--- config.mk ---
export PLATFORM = ihp-sg13g2
export DESIGN_NAME = rr_packet_arbiter
export DESIGN_NICKNAME = d
export VERILOG_FILES = /design/src/rtl/rr_packet_arbiter.sv
export SDC_FILE = /design/constraint.sdc
export NUM_CORES = 1
export LEC_CHECK = 0
export BUFFER_PORTS_ARGS = -buffer_cell sg13g2_buf_4
export CAP_MARGIN = 25
export CORE_MARGIN = 20
export CORE_UTILIZATION = 28
export DETAILED_ROUTE_END_ITERATION = 12
export PLACE_DENSITY_LB_ADDON = 0.08
export SETUP_SLACK_MARGIN = 0.02
export SLEW_MARGIN = 5
export SYNTH_ARGS = -nofsm -noshare
export SYNTH_HDL_FRONTEND = slang
export SYNTH_SLANG_ARGS = --single-unit
--- constraint.sdc ---
create_clock -name clk_i -period 1 [get_ports clk_i]
set_input_delay 0.1 -clock clk_i [delete_from_list [all_inputs] [get_ports clk_i]]
set_output_delay 0.1 -clock clk_i [all_outputs]
set_load 0.03 [all_outputs]
--- src/rtl/rr_packet_arbiter.sv ---
// Round-robin wormhole arbiter: drains flits from IN_N upstream FIFOs
// (one-cycle read latency) into a single registered output, holding the
// grant on one input from a head flit until its tail/single flit.
module rr_packet_arbiter #(
   parameter int DATA_W = 8,
   parameter int IN_N   = 4,
   parameter int ID     = 0
) (
   input  logic                   clk_i,
   input  logic                   rst_ni,
   input  logic [IN_N-1:0]        empty_i,
   input  logic [IN_N*DATA_W-1:0] data_i,
   output logic [IN_N-1:0]        rd_en_o,
   output logic [DATA_W-1:0]      data_o,
   output logic                   valid_o,
   input  logic                   ready_i,
   output logic [IN_N-1:0]        grant_o,
   output logic                   err_o
);

   localparam int IDX_W = (IN_N > 1) ? $clog2(IN_N) : 1;

   typedef enum logic [0:0] {
      ST_IDLE   = 1'b0,
      ST_LOCKED = 1'b1
   } state_e;

   state_e                state_q, state_d;
   logic [IDX_W-1:0]      lock_q, lock_d;
   logic [IDX_W-1:0]      last_q, last_d;
   logic                  pend_q, pend_d;
   logic                  first_q, first_d;
   logic [DATA_W-1:0]     data_q, data_d;
   logic                  valid_q, valid_d;
   logic [IN_N-1:0]       grant_q, grant_d;
   logic                  err_q, err_d;

   logic [IN_N-1:0]       rd_en_s;
   logic                  found_s;
   logic [IDX_W-1:0]      sel_s;
   logic [IDX_W-1:0]      cand_s;
   logic [DATA_W-1:0]     cap_s;
   logic [1:0]            cap_type_s;
   logic                  out_free_s;

   // Flit presented by the locked FIFO during a capture cycle, and its type.
   assign cap_s      = data_i[lock_q*DATA_W +: DATA_W];
   assign cap_type_s = cap_s[DATA_W-1 -: 2];

   // Output register can take a new flit if empty or draining this cycle.
   assign out_free_s = !valid_q || ready_i;

   // Round-robin search: first non-empty input after the last one served.
   always_comb begin
      found_s = 1'b0;
      sel_s   = '0;
      cand_s  = '0;
      for (int i = 1; i <= IN_N; i++) begin
         cand_s = IDX_W'((int'(last_q) + i) % IN_N);
         if (!found_s && !empty_i[cand_s]) begin
            found_s = 1'b1;
            sel_s   = cand_s;
         end else begin
            found_s = found_s;
         end
      end
   end

   // Next-state logic: capture of pending reads, arbitration and read issue.
   always_comb begin
      state_d = state_q;
      lock_d  = lock_q;
      last_d  = last_q;
      pend_d  = pend_q;
      first_d = first_q;
      data_d  = data_q;
      valid_d = valid_q;
      err_d   = err_q;
      rd_en_s = '0;

      if (valid_q && ready_i) begin
         valid_d = 1'b0;
      end else begin
         valid_d = valid_q;
      end

      if (pend_q) begin
         // Reads are only issued into a free output register, so it is
         // guaranteed empty when the data arrives.
         data_d  = cap_s;
         valid_d = 1'b1;
         pend_d  = 1'b0;
         first_d = 1'b0;
         if (first_q && !cap_type_s[1]) begin
            err_d = 1'b1;          // packet started with body or tail
         end else if (!first_q && cap_type_s[1]) begin
            err_d = 1'b1;          // new head inside an open packet
         end else begin
            err_d = err_q;
         end
         if (cap_type_s[0]) begin
            state_d = ST_IDLE;     // tail or single closes the packet
         end else begin
            state_d = state_q;
         end
      end else if (out_free_s) begin
         case (state_q)
            ST_IDLE: begin
               if (found_s) begin
                  rd_en_s[sel_s] = 1'b1;
                  lock_d         = sel_s;
                  last_d         = sel_s;
                  pend_d         = 1'b1;
                  first_d        = 1'b1;
                  state_d        = ST_LOCKED;
               end else begin
                  state_d = ST_IDLE;
               end
            end
            ST_LOCKED: begin
               // An empty locked input simply stalls the packet.
               if (!empty_i[lock_q]) begin
                  rd_en_s[lock_q] = 1'b1;
                  pend_d          = 1'b1;
               end else begin
                  pend_d = 1'b0;
               end
            end
            default: begin
               state_d = ST_IDLE;
            end
         endcase
      end else begin
         rd_en_s = '0;
      end

      if (state_d == ST_LOCKED) begin
         grant_d = {{(IN_N-1){1'b0}}, 1'b1} << lock_d;
      end else begin
         grant_d = '0;
      end
   end

   // State and output registers; reset discards any in-flight read or flit.
   always_ff @(posedge clk_i or negedge rst_ni) begin
      if (!rst_ni) begin
         state_q <= ST_IDLE;
         lock_q  <= '0;
         last_q  <= IDX_W'(IN_N - 1);
         pend_q  <= 1'b0;
         first_q <= 1'b0;
         data_q  <= '0;
         valid_q <= 1'b0;
         grant_q <= '0;
         err_q   <= 1'b0;
      end else begin
         state_q <= state_d;
         lock_q  <= lock_d;
         last_q  <= last_d;
         pend_q  <= pend_d;
         first_q <= first_d;
         data_q  <= data_d;
         valid_q <= valid_d;
         grant_q <= grant_d;
         err_q   <= err_d;
      end
   end

   // Read enables must follow empty_i in the same cycle; reset masks them.
   assign rd_en_o = rd_en_s & {IN_N{rst_ni}};
   assign data_o  = data_q;
   assign valid_o = valid_q;
   assign grant_o = grant_q;
   assign err_o   = err_q;

endmodule

; ---- Word-level counts from Yosys, hierarchy flattened
; Index checks and enable logic that the tools add are counted.
[classes]
bitwise_logic = 3
magnitude_cmp = 8
eq_ne = 1
reduce_logical = 24
n_shift = 2
add_sub_neg = 4
n_mux = 49
[ops]
columns = operator, n
row1 = $shiftx A32 B6 Y8, 1
row2 = $mux W1, 27
row3 = $mux W4, 5
row4 = $lt A2 B3 Y1 const B, 6
row5 = $mux W2, 8
row6 = $bmux W1 S2, 5
row7 = $logic_and A1 B1 Y1, 8
row8 = $logic_not A1 Y1, 8
row9 = $pmux W4 S2, 1
row10 = $reduce_bool A2 Y1, 4
row11 = $add A2 B1 Y2 const B, 2
row12 = $add A2 B2 Y2 const B, 2
row13 = $and A4 B4 Y4, 1
row14 = $demux W1 S2, 2
row15 = $ge A2 B1 Y1 const B, 2
row16 = $reduce_and A4 Y1, 1
row17 = $shl A1 B2 Y4 const A, 1
row18 = $reduce_and A3 Y1, 1
row19 = $ne A2 B1 Y1 const B, 1
row20 = $not A1 Y1, 2
row21 = $pmux W1 S2, 1
row22 = $reduce_and A2 Y1, 1
row23 = $logic_or A1 B1 Y1, 1
[totals]
reg_bits = 21
word_cells = 100
out_inout_bits = 18
in_bits = 39

; ---- Logic depth before layout (Yosys ltp)
; Gate-level depths: netlist of the first run.
[depth]
ltp_word = 21
ltp_mapped = 7
ltp_nobuf = 7

; ---- Worst setup path after synthesis of the first run
; Ideal clock, no wire load.
[synth_path]
path_kind = reg-to-output
startpoint = register last_q[1]
endpoint = output rd_en_o[0]
arrival_time_ps = 996
n_path_buf = 0
slack_ps = -96
required_time_ps = 900
stages_incl_launch_ff = 6
cell_sequence = dfrbpq_1 > nor2_1 > nand2b_1 > a221oi_1 > nand3_1 > a21oi_1
[synth_between]
elab_chain_len = 21
elab_cells_between_ends = 38
cone_classes = add/sub: 4 / order compare: 2 / mux: 22 / bitwise: 1 / reduce/logical: 9
[synth_lines]
columns = item, line_no
row1 = "start, declared", 30  ; logic [IDX_W-1:0] last_q, last_d;
row2 = "start signal, assigned", 149  ; last_q <= IDX_W'(IN_N - 1);
row3 = "start signal, assigned", 159  ; last_q <= last_d;
row4 = $add A2 B2 Y2, 59  ; cand_s = IDX_W'((int'(last_q) + i) % IN_N);
row5 = $bmux W1 S2, 60  ; if (!found_s && !empty_i[cand_s]) begin
row6 = $mux W1 (implied by the code), 60
row7 = $logic_not A1 Y1, 60
row8 = $logic_and A1 B1 Y1, 60
row9 = $mux W1, 60
row10 = $logic_not A1 Y1, 60
row11 = $logic_and A1 B1 Y1, 60
row12 = [... 5 more ...], n/a
row13 = $logic_and A1 B1 Y1 (implied by the code), 110  ; rd_en_s[sel_s] = 1'b1;
row14 = $mux W1 (implied by the code), 110
row15 = $demux W1 S2, 110
row16 = $mux W4 *, 109  ; if (found_s) begin
row17 = $pmux W4 S2 *, 107  ; case (state_q)
row18 = $mux W4 *, 106  ; end else if (out_free_s) begin
row19 = $mux W4 *, 87  ; if (pend_q) begin
row20 = $and A4 B4 Y4 *, 170  ; assign rd_en_o = rd_en_s & {IN_N{rst_ni}};
row21 = "end, declared", 13  ; output logic [IN_N-1:0] rd_en_o,
; Every way passes the cells marked *; elsewhere a longest branch is shown, timed or not. The select of a mux whose other input is x is not followed.

; ---- Worst setup path after layout of the first run
[layout_path]
startpoint = register last_q[1]
endpoint = output rd_en_o[3]
; Same word-level chain as after synthesis.

==> results.md, run 1 <==
- VDD IR max: 8680 uV
- LEAKAGE: 0.273 uW
- CTS clk-pin slew, worst paths: 0.04 ns
- Ant. Diodes: 0
- Filler instances: 446
- Fin crit share: 128%
- Full die area: between 15000 and 20000 um2
- Metal3 routed WL: 2.58 mm
- Number of buffers and inverters on the critical path: 2
- Worst relative slew slack: about 91%
- Synthesis-to-layout area growth: 54.8%
- Slew @ Worst Pin: 0.232 ns
- Cell Chain, Critical Path: nor2_2 > o21ai_1 > a221oi_1 > buf_2 > nor4_1 > or2_2 > buf_4
- Final-report max-slew violation count: 0
- Synth Instances: 112
- Wire per inst: 27.0 um
- Global route overflow: 0
- Placeable Area: 7380 um2
- Largest buffer count on any clock path: 2
- Tapcells: 0
- Post-DRT Antenna Nets: 0
- Crit start category: flip-flop
- Top post-synthesis cells by area: dfrbpq_1, mux4_1, mux2_1
- Slowest CP cell: dfrbpq_2
- Req. time, crit path: 0.90 ns
- Top cells by count, synth: dfrbpq_1, inv_1, mux2_1
- CTS H-tree depth: 2
- Clock tree sinks: 21
- Syn Nets: ~150
- DR vias/cell: 5.62
- Port bufs: 56
- Pins over their fanout limit: 0
- Max incr delay on CP: between 0.2 and 0.25 ns
- I/O pins: between 50 and 60
- Hold Crit Class: in2async
- Initial antenna violation count: 0
- Failing checks: setup timing
- Max Cap Viol: 0
- Top_reg_cell synth: dfrbpq_1
- Netlist Area Pre-Place: 2220 um2
- Metal2 WL: 2.80 mm
- Final-report setup violation count: 11
- Pwr Density: approximately 1300 nW/um2
- Number of synthesized register bits: 21
- RSZ-0062 raised after global routing: yes
- Routed via count: 1163
- Average cell area after synthesis: 19.8 um2
- Final WS setup: -0.283 ns
- Dpl hpwl: 4.69 mm
- Top cell type's share of synthesized area: between 40% and 50%
- # rows: 22
- Synth warn: 1
- Drt pass-1 iters: 4
- DRC violations left: 0
- Worst setup EP type: output pin
- Final Power: 4330 uW
- Nets@finish: 245
- Final Skew: 0.00322 ns
- Root buf cell: buf_4
- CTS tree: done
- Initial core utilization: 30.0%
- Worst Path Max Fanout: 6
- Max Freq: 0.779 GHz
- Endpoints failing hold: 0
- Family with the most delay on the worst path: simple AND/OR/NAND/NOR gates
- Status: complete, but fails checks
- Num CTS Buffers: 5
- Share of cells above drive strength 1: 40.6%
- Post-synth top area cell: dfrbpq_1
- WP data arrival: 1.18 ns
- Post-synthesis cell type count: 29
- GRT Total Usage: 4.85%
- Setup Crit Path Kind: reg2out
- Vias in the first global route: 1275
- Largest net degree at the start of global routing: 9
- Placer congestion estimate: 0.541
- Tmin final: roughly 1.3 ns
- Metal4 WL: about 210 um
- Initial drt markers: 39
- Die height: 129 um
- Final setup TNS: -2.02 ns
- Sequential-to-total area share from yosys stat: 46.4%
- Final wirelength: 5.60 mm
- Die width: 129 um
- Clock latency on the worst-skew pair: 0.19 ns
- Most frequent cell after synthesis: dfrbpq_1
- First-pass GRT wire length: around 8.5 mm
[power breakdown]
part	switching, uW	internal [uW]
sequential	160	1660
clock	192	193
combinational	935	1200
[worst paths after layout]
path | endpoint | depth (start not counted) | from | slack (ns)
setup / recovery | rd_en_o[3] | 7 | last_q[1] | -0.28
hold / removal | data_o[7] | 1 | rst_ni | 0.12
setup reg to reg | grant_o[3] | 8 | last_q[1] | -0.20
hold reg to reg | err_o | 1 | err_o | 0.30
max in group asynchronous | valid_o | 2 | rst_ni | 0.58
min in group clk_i | data_o[2] | 3 | data_i[18] | 0.26
[repair_timing]
item | in CTS | in global routing
pin swaps | 6 | 4
hold buffers | 0 | 0
gates resized for setup | 7 | 8
setup buffers | 5 | 2
setup endpoints to repair | 15 | 20
[registers in the layout, indices dropped and copies added (netlist names)]
signal / cells
grant_o: 4
data_o: 8
pend_q: 1
first_q: 1
valid_o: 1
lock_q: 2
state_q: 1
last_q: 2
err_o: 1
[cell usage in the layout, fill, tap and decap left out, drive strengths merged]
cell type / count
a22oi: 4
nand3b: 2
nor2: 7
buf: 98
mux2: 11
nand3: 1
or4: 1
o21ai: 5
xnor2: 1
and4: 1
a221oi: 3
nor3: 2
inv: 13
nand2b: 5
mux4: 8
nand2: 4
a21o: 2
or3: 1
and3: 1
a21oi: 5
and2: 3
dfrbpq: 21
nor4: 3
nor2b: 4
or2: 1
[cell type report]
type                    instances  area [um2]  share of cell area [%]
clock buffers                   5        72.6                    2.11
clock inverters                 3        16.3                   0.475
inverters                      10        54.4                    1.58
multi-input cells              75        1100                    31.9
flip-flops and latches         21        1030                    30.1
repair buffers                 93        1160                    33.9
[through the flow]
| step | instance area (um2) | utilization [%] | cells | setup slack, ns | hold WS, ns |
|---|---|---|---|---|---|
| finish | 3430 | 46.5 | 207 | -0.283 | 0.123 |
| global route | 3430 | 46.5 | 207 | -0.359 | 0.116 |
| CTS | 3390 | 45.8 | 206 | -0.277 | 0.121 |
| detailed placement | 3230 | 43.8 | 194 | -0.112 | 0.290 |
| global placement | 3230 | 43.8 | 194 | -0.0752 | 0.278 |
| floorplan | 2260 | - | 112 | -0.0172 | 0.197 |
[per-layer routing]
metal	vias up	track usage (%)	part of all wire [%]
Metal1	622	-	-
Metal2	509	11.4	50
Metal3	32	7.93	46
Metal4	0	0.487	3.8
Metal5	-	0	0
[kinds of logic after synthesis]
kind of cell,Yosys count,share of synthesized area (%)
XOR/XNOR,1,0.654
buffers and inverters,16,5.48
multiplexers,19,22.9
flip-flops,21,46.4
AO/OA/AOI/OAI,19,9.15
AND/OR/NAND/NOR,36,15.5
No activity file was read; power rests on OpenSTA's default activity.
==> inputs of run 2 (changes only) <==
--- a/config.mk
+++ b/config.mk
@@ -8,8 +8,9 @@
 export BUFFER_PORTS_ARGS = -buffer_cell sg13g2_buf_4
 export CAP_MARGIN = 25
 export CORE_MARGIN = 20
-export CORE_UTILIZATION = 28
+export CORE_UTILIZATION = 40
 export DETAILED_ROUTE_END_ITERATION = 12
+export HOLD_SLACK_MARGIN = 0.05
 export PLACE_DENSITY_LB_ADDON = 0.08
 export SETUP_SLACK_MARGIN = 0.02
 export SLEW_MARGIN = 5
==> results.md, run 2 (synthesis results as in run 1) <==
- Status: complete, but fails checks
- Failing checks: setup timing
- Metal4 Use GR: 0% (-0.49 points)
- Endpoints failing hold: 0 (unchanged)
- Placeable Area: 5030 um2 (-32%)
- Hold Crit Class: in2async
- Tapcells: 0 (unchanged)
- Metal2 WL: 2.78 mm (-0.93%)
- DRC violations left: 0 (unchanged)
- Post-layout util: 68.6% (+22 points)
- Pwr Density: 1260 nW/um2 (-0.19%)
- Wire per inst: 26.2 um (-3.2%)
- Finished Cell Area: 3450 um2 (+0.42%)
- CTS H-tree depth: 2 (unchanged)
- Nets@finish: 244 (-0.41%)
- Number of buffers and inverters on the critical path: 3 (+1)
- Final wirelength: 5.39 mm (-3.7%)
- Port bufs: 56 (unchanged)
- Family with the most delay on the worst path: buffers and inverters
- Die height: 114 um (-11%)
- Reg2reg start: last_q[1]
- Commonest non-fill, non-tap cell in the layout: buf_4
- Initial core utilization: 44.1% (+14 points)
- RSZ-0062 raised after global routing: yes
- Clock tree sinks: 21 (unchanged)
- CTS clk-pin slew, worst paths: 0.05 ns (about the same)
- Vias in the first global route: 1271 (-0.31%)
- Largest net degree at the start of global routing: 9 (unchanged)
- Psw: 1310 uW (+1.7%)
- Largest buffer count on any clock path: 2 (unchanged)
- Worst flop-to-flop path endpoint: grant_o[3]
- GRT Metal3 Usage: 9.59% (+1.7 points)
- Max Cap Viol: 0 (unchanged)
- Global route overflow: 0 (unchanged)
- Placer congestion estimate: 0.549 (+1.3%)
- DR vias/cell: 5.66 (+0.66%)
- Worst setup EP type: output pin
- First-pass GRT wire length: 8.26 mm (-2.6%)
- Final-report setup violation count: 12 (+1)
- Post-DP Area: 3230 um2 (-0.17%)
- CTS tree: done
- Cell Chain, Critical Path: buf_2 > mux2_2 > o21ai_1 > buf_1 > nor4_2 > or2_2 > buf_8
- FF-to-FF setup slack: -0.19 ns (about the same)
- Slowest CP cell: dfrbpq_2
- Worst path depth: 7 (unchanged)
- Part of the power in registers: 42.0% (about the same)
- Setup Crit Path Kind: reg2out
- Hold_ws: 0.101 ns (-0.0227 ns)
- Post-placement cell count: 191 (-1.5%)
- I/O pins: 57 (unchanged)
- Switching share of power: 30.1% (+0.43 points)
- Worst Path Max Fanout: 6 (unchanged)
- Share of cells above drive strength 1: 41.3% (+0.68 points)
- Post-DRT Antenna Nets: 0 (unchanged)
- LEAKAGE: 0.125 uW (-54%)
- Reg2reg path depth: 8 (unchanged)
- Num CTS Buffers: 5 (unchanged)
- Root buf cell: buf_4
- Clock latency on the worst-skew pair: 0.19 ns (about the same)
- VDD IR max: 13700 uV (+58%)
- Req. time, crit path: 0.90 ns (about the same)
- Tmin final: 1.27 ns (-0.0131 ns)
- Initial antenna violation count: 0 (unchanged)
- Pins over their fanout limit: 0 (unchanged)
- Grt peak-use layer: Metal2
- Ant. Diodes: 0 (unchanged)
- Routed via count: 1165 (+0.17%)
- Final-report max-slew violation count: 0 (unchanged)
- Finished Layout Cells: 206 (-0.48%)
- GRT Total Usage: 5.99% (+1.1 points)
- WP data arrival: 1.17 ns (about the same)
- Pint: 3040 uW (-0.38%)
- Synthesis-to-layout area growth: 55.4%
- Fin crit share: 127% (-1.3 points)
- Worst relative slew slack: 90.6% (-0.11 points)
- Metal4 WL: 97 um (-55%)
- Initial drt markers: 38 (-2.6%)
- Final WS setup: -0.270 ns (+0.0131 ns)
- # rows: 18 (-18%)
- Crit start category: flip-flop
- Metal3 routed WL: 2.52 mm (-2.5%)
- Dpl hpwl: 4.42 mm (-5.7%)
- CP endpoint: rd_en_o[3]
- Setup crit start: last_q[1]
- Most frequent cells in the layout: buf_4, buf_1, dfrbpq_1
- Final Skew: 0.00569 ns (+0.00247 ns)
- Part of the power in the clock network: 9.1% (+0.2 points)
- Comb power frac: 48.9% (-0.3 points)
- Max reg flops: 8 (unchanged)
- Die width: 114 um (-11%)
- Max incr delay on CP: 0.22 ns (about the same)
- Drt pass-1 iters: 4 (unchanged)
- Metal2 Resource Use GR: 15.0% (+3.6 points)
- Full die area: 13100 um2 (-21%)
- Slew @ Worst Pin: 0.235 ns (+0.00274 ns)
- Max Freq: 0.787 GHz (+1.0%)
[run 2: changes by cell type in the layout (fill, tap and decap cells not counted)]
cell	change
buf_1	+1
dfrbpq_1	-1
nor4_1	-1
dfrbpq_2	+1
a21oi_2	+1
nor4_2	+1
buf_4	-4
a21oi_1	-1
buf_8	+2
[run 2: layout make-up]
type / instances / area (um2)
sequential: 21 / 1030
fill: 267 / 1580
clock inverter: 3 / 16.3
timing repair buffer: 92 / 1160
multi-input combinational: 75 / 1110
inverter: 10 / 54.4
clock buffer: 5 / 72.6
[run 2: metrics by stage]
stage | setup slack, ns | total power, uW | setup TNS, ns
6_report | -0.270 | 4340 | -1.88
5_1_grt | -0.354 | 4560 | -2.78
2_1_floorplan | -0.0172 | 3130 | -0.0172
4_1_cts | -0.249 | 4280 | -1.49
3_3_place_gp | -0.0260 | 3790 | -0.0861
3_5_place_dp | -0.0886 | 3830 | -0.362
[run 2: how the worst min path moves through the flow]
stage                            to  cells past startpoint
after floorplan           data_o[0]                      0
after global placement        err_o                      1
after detailed placement      err_o                      1
after CTS                   valid_o                      1
after global routing      data_o[6]                      1
final                       valid_o                      1
[run 2: routing by layer]
layer | vias to the layer above | share of wire [%]
Metal2 | 528 | 52
Metal4 | 0 | 1.8
Metal5 | - | 0
Metal3 | 18 | 47
Metal1 | 619 | -
[run 2: worst register-to-register path, stage by stage, from the launching register on]
cell      delay (ns)
dfrbpq_2        0.23
nor2_2          0.05
o21ai_1         0.09
a221oi_1        0.09
buf_2           0.12
buf_1           0.09
buf_8           0.08
o21ai_1         0.17
and3_1          0.15
[run 2: repair_timing]
| item | CTS | global route |
|---|---|---|
| hold buffers | 0 | 0 |
| setup endpoints to repair | 10 | 14 |
| pin swaps | 9 | 5 |
| resized for setup | 8 | 8 |
| setup buffers | 3 | 6 |
[run 2: power by group through the flow]
stage          clock (uW)  combinational (uW)  sequential (uW)
2_1_floorplan           0                1120             2010
3_3_place_gp            0                1960             1830
3_5_place_dp            0                2000             1830
4_1_cts               397                2060             1820
5_1_grt               436                2270             1860
6_report              395                2120             1820
==> inputs of run 3 (changes only) <==
==> constraint.sdc (replaced) <==
create_clock -name clk_i -period 1.3 [get_ports clk_i]
set_input_delay 0.13 -clock clk_i [delete_from_list [all_inputs] [get_ports clk_i]]
set_output_delay 0.13 -clock clk_i [all_outputs]
set_load 0.03 [all_outputs]
==> results.md, run 3 (synthesis results as in run 1) <==
- Slew @ Worst Pin: 0.220 ns (-0.0152 ns)
- Dpl ws: 0.0918 ns (+0.180 ns)
- Max Cap Viol: 0 (unchanged)
- Metal2 WL: 2.95 mm (+6.0%)
- # rows: 18 (unchanged)
- Share of cells above drive strength 1: 39.5% (-1.8 points)
- Setup Crit Path Kind: reg2out
- Tapcells: 0 (unchanged)
- Fin crit share: 101%
- Nets@finish: 228 (-6.6%)
- Max reg flops: 8 (unchanged)
- Clock tree sinks: 21 (unchanged)
- Placeable Area: 5030 um2 (unchanged)
- Filler instances: 255 (-4.5%)
- Clock latency on the worst-skew pair: 0.19 ns (about the same)
- Endpoints failing hold: 0 (unchanged)
- CTS clk-pin slew, worst paths: 0.04 ns (about the same)
- Metal3 routed WL: 2.25 mm (-10%)
- I/O pins: 57 (unchanged)
- Reg2reg start: last_q[1]
- Routed via count: 1105 (-5.2%)
- Post-DRT Antenna Nets: 0 (unchanged)
- Root buf cell: buf_4
- Tmin final: between 1 and 1.5 ns
- Metal4 WL: 97 um (unchanged)
- Crit start category: flip-flop
- Vias in the first global route: 1167 (-8.2%)
- CTS H-tree depth: 2 (unchanged)
- Status: complete, but fails checks
- Finished Layout Cells: 190 (-7.8%)
- Final WS setup: -0.0129 ns (+0.257 ns)
- Synthesis-to-layout area growth: 46.8%
- First-pass GRT wire length: 7.87 mm (-4.7%)
- Wire per inst: 27.9 um (+6.6%)
- Initial core utilization: 44.1% (unchanged)
- VDD IR max: 3600 uV (-74%)
- Pins over their fanout limit: 0 (unchanged)
- Hold_ws: 0.140 ns (+0.0396 ns)
- Num CTS Buffers: 5 (unchanged)
- Failing checks: setup timing
- Post-placement cell count: 174 (-8.9%)
- Final-report setup violation count: 1 (-11)
- Final setup TNS: -0.0129 ns (+1.86 ns)
- CTS tree: done
- Family with the most delay on the worst path: buffers and inverters
- Cell Chain, Critical Path: nor2_2 > o21ai_1 > a221oi_1 > buf_2 > buf_1 > nor4_2 > or2_1 > buf_4
- Pwr Density: 979 nW/um2 (-22%)
- Die width: 114 um (unchanged)
- Ant. Diodes: 0 (unchanged)
- DR vias/cell: 5.82 (+2.8%)
- Worst Path Max Fanout: 6 (unchanged)
- LEAKAGE: 0.137 uW (+9.6%)
- GRT Total Usage: 5.72% (-0.27 points)
- RSZ-0062 raised after global routing: yes
- Max incr delay on CP: 0.22 ns (about the same)
- Drt pass-1 iters: 4 (unchanged)
- Initial antenna violation count: 0 (unchanged)
- CTS Hold Bufs: 0 (unchanged)
- Worst setup EP type: output pin
- Largest net degree at the start of global routing: 9 (unchanged)
- DRC violations left: 0 (unchanged)
- Number of buffers and inverters on the critical path: 3 (unchanged)
- Final wirelength: 5.30 mm (-1.7%)
- WP data arrival: 1.18 ns (about the same)
- Most frequent cells in the layout: buf_4, dfrbpq_1, buf_1
- Worst relative slew slack: 91.2% (+0.60 points)
- Placer congestion estimate: 0.563 (+2.7%)
- Port bufs: 56 (unchanged)
- Slowest CP cell: dfrbpq_2
- Max Freq: 0.762 GHz
- Full die area: 13100 um2 (unchanged)
- Commonest non-fill, non-tap cell in the layout: buf_4
- Largest buffer count on any clock path: 2 (unchanged)
- Hold Crit Class: in2async
- Setup crit start: last_q[1]
- Final Skew: 0.00211 ns (-0.00357 ns)
- Die height: 114 um (unchanged)
- Post-layout util: 64.8% (-3.8 points)
- Final-report max-slew violation count: 0 (unchanged)
- Req. time, crit path: 1.17 ns (+0.27 ns)
- Global route overflow: 0 (unchanged)
- DR top layer: Metal4
- Dpl hpwl: 4.33 mm (-2.0%)
- Initial drt markers: 44 (+16%)
[run 3: cell count changes in the layout (fill, tap and decap cells not counted), sizes merged]
cell	change
buf	-16
[run 3: timing repair]
item / CTS / global route
setup buffers: 5 / 3
resized for setup: 6 / 5
cloned: 0 / 0
pin swaps: 5 / 7
setup endpoints to repair: 4 / 4
[run 3: path summary, 6_finish.rpt]
| kind | slack [ns] | endpoint | depth (start not counted) |
|---|---|---|---|
| max | -0.01 | rd_en_o[3] | 8 |
| min | 0.14 | last_q[0] | 1 |
| max reg2reg | 0.12 | grant_o[3] | 7 |
| min reg2reg | 0.30 | err_o | 1 |
| max in group asynchronous | 0.91 | state_q | 2 |
| min in group clk_i | 0.26 | valid_o | 4 |
[run 3: routing by layer]
layer / GRT usage, % / vias up
Metal2: 15.2 / 491
Metal4: 0 / 0
Metal5: 0 / -
Metal1: - / 586
Metal3: 8.51 / 28
[run 3: stage by stage]
step / instance area [um2] / total power (uW)
6_report: 3260 / 3190
3_3_place_gp: 3050 / 2810
5_1_grt: 3260 / 3350
3_5_place_dp: 3050 / 2840
4_1_cts: 3200 / 3170
2_1_floorplan: 2220 / 2360
[run 3: cell type report]
cell class | count | area, um2 | area share, %
Multi-Input combinational cell | 75 | 1100 | 33.8
Inverter | 10 | 54.4 | 1.67
Sequential cell | 21 | 1030 | 31.7
Clock buffer | 5 | 72.6 | 2.23
Timing Repair Buffer | 76 | 980 | 30.1
Clock inverter | 3 | 16.3 | 0.501
[run 3: power breakdown]
group / switching [uW] / total [uW] / internal, uW
Combinational: 686 / 1500 / 810
Sequential: 130 / 1400 / 1270
Clock: 140 / 288 / 148
Total: 956 / 3190 / 2230
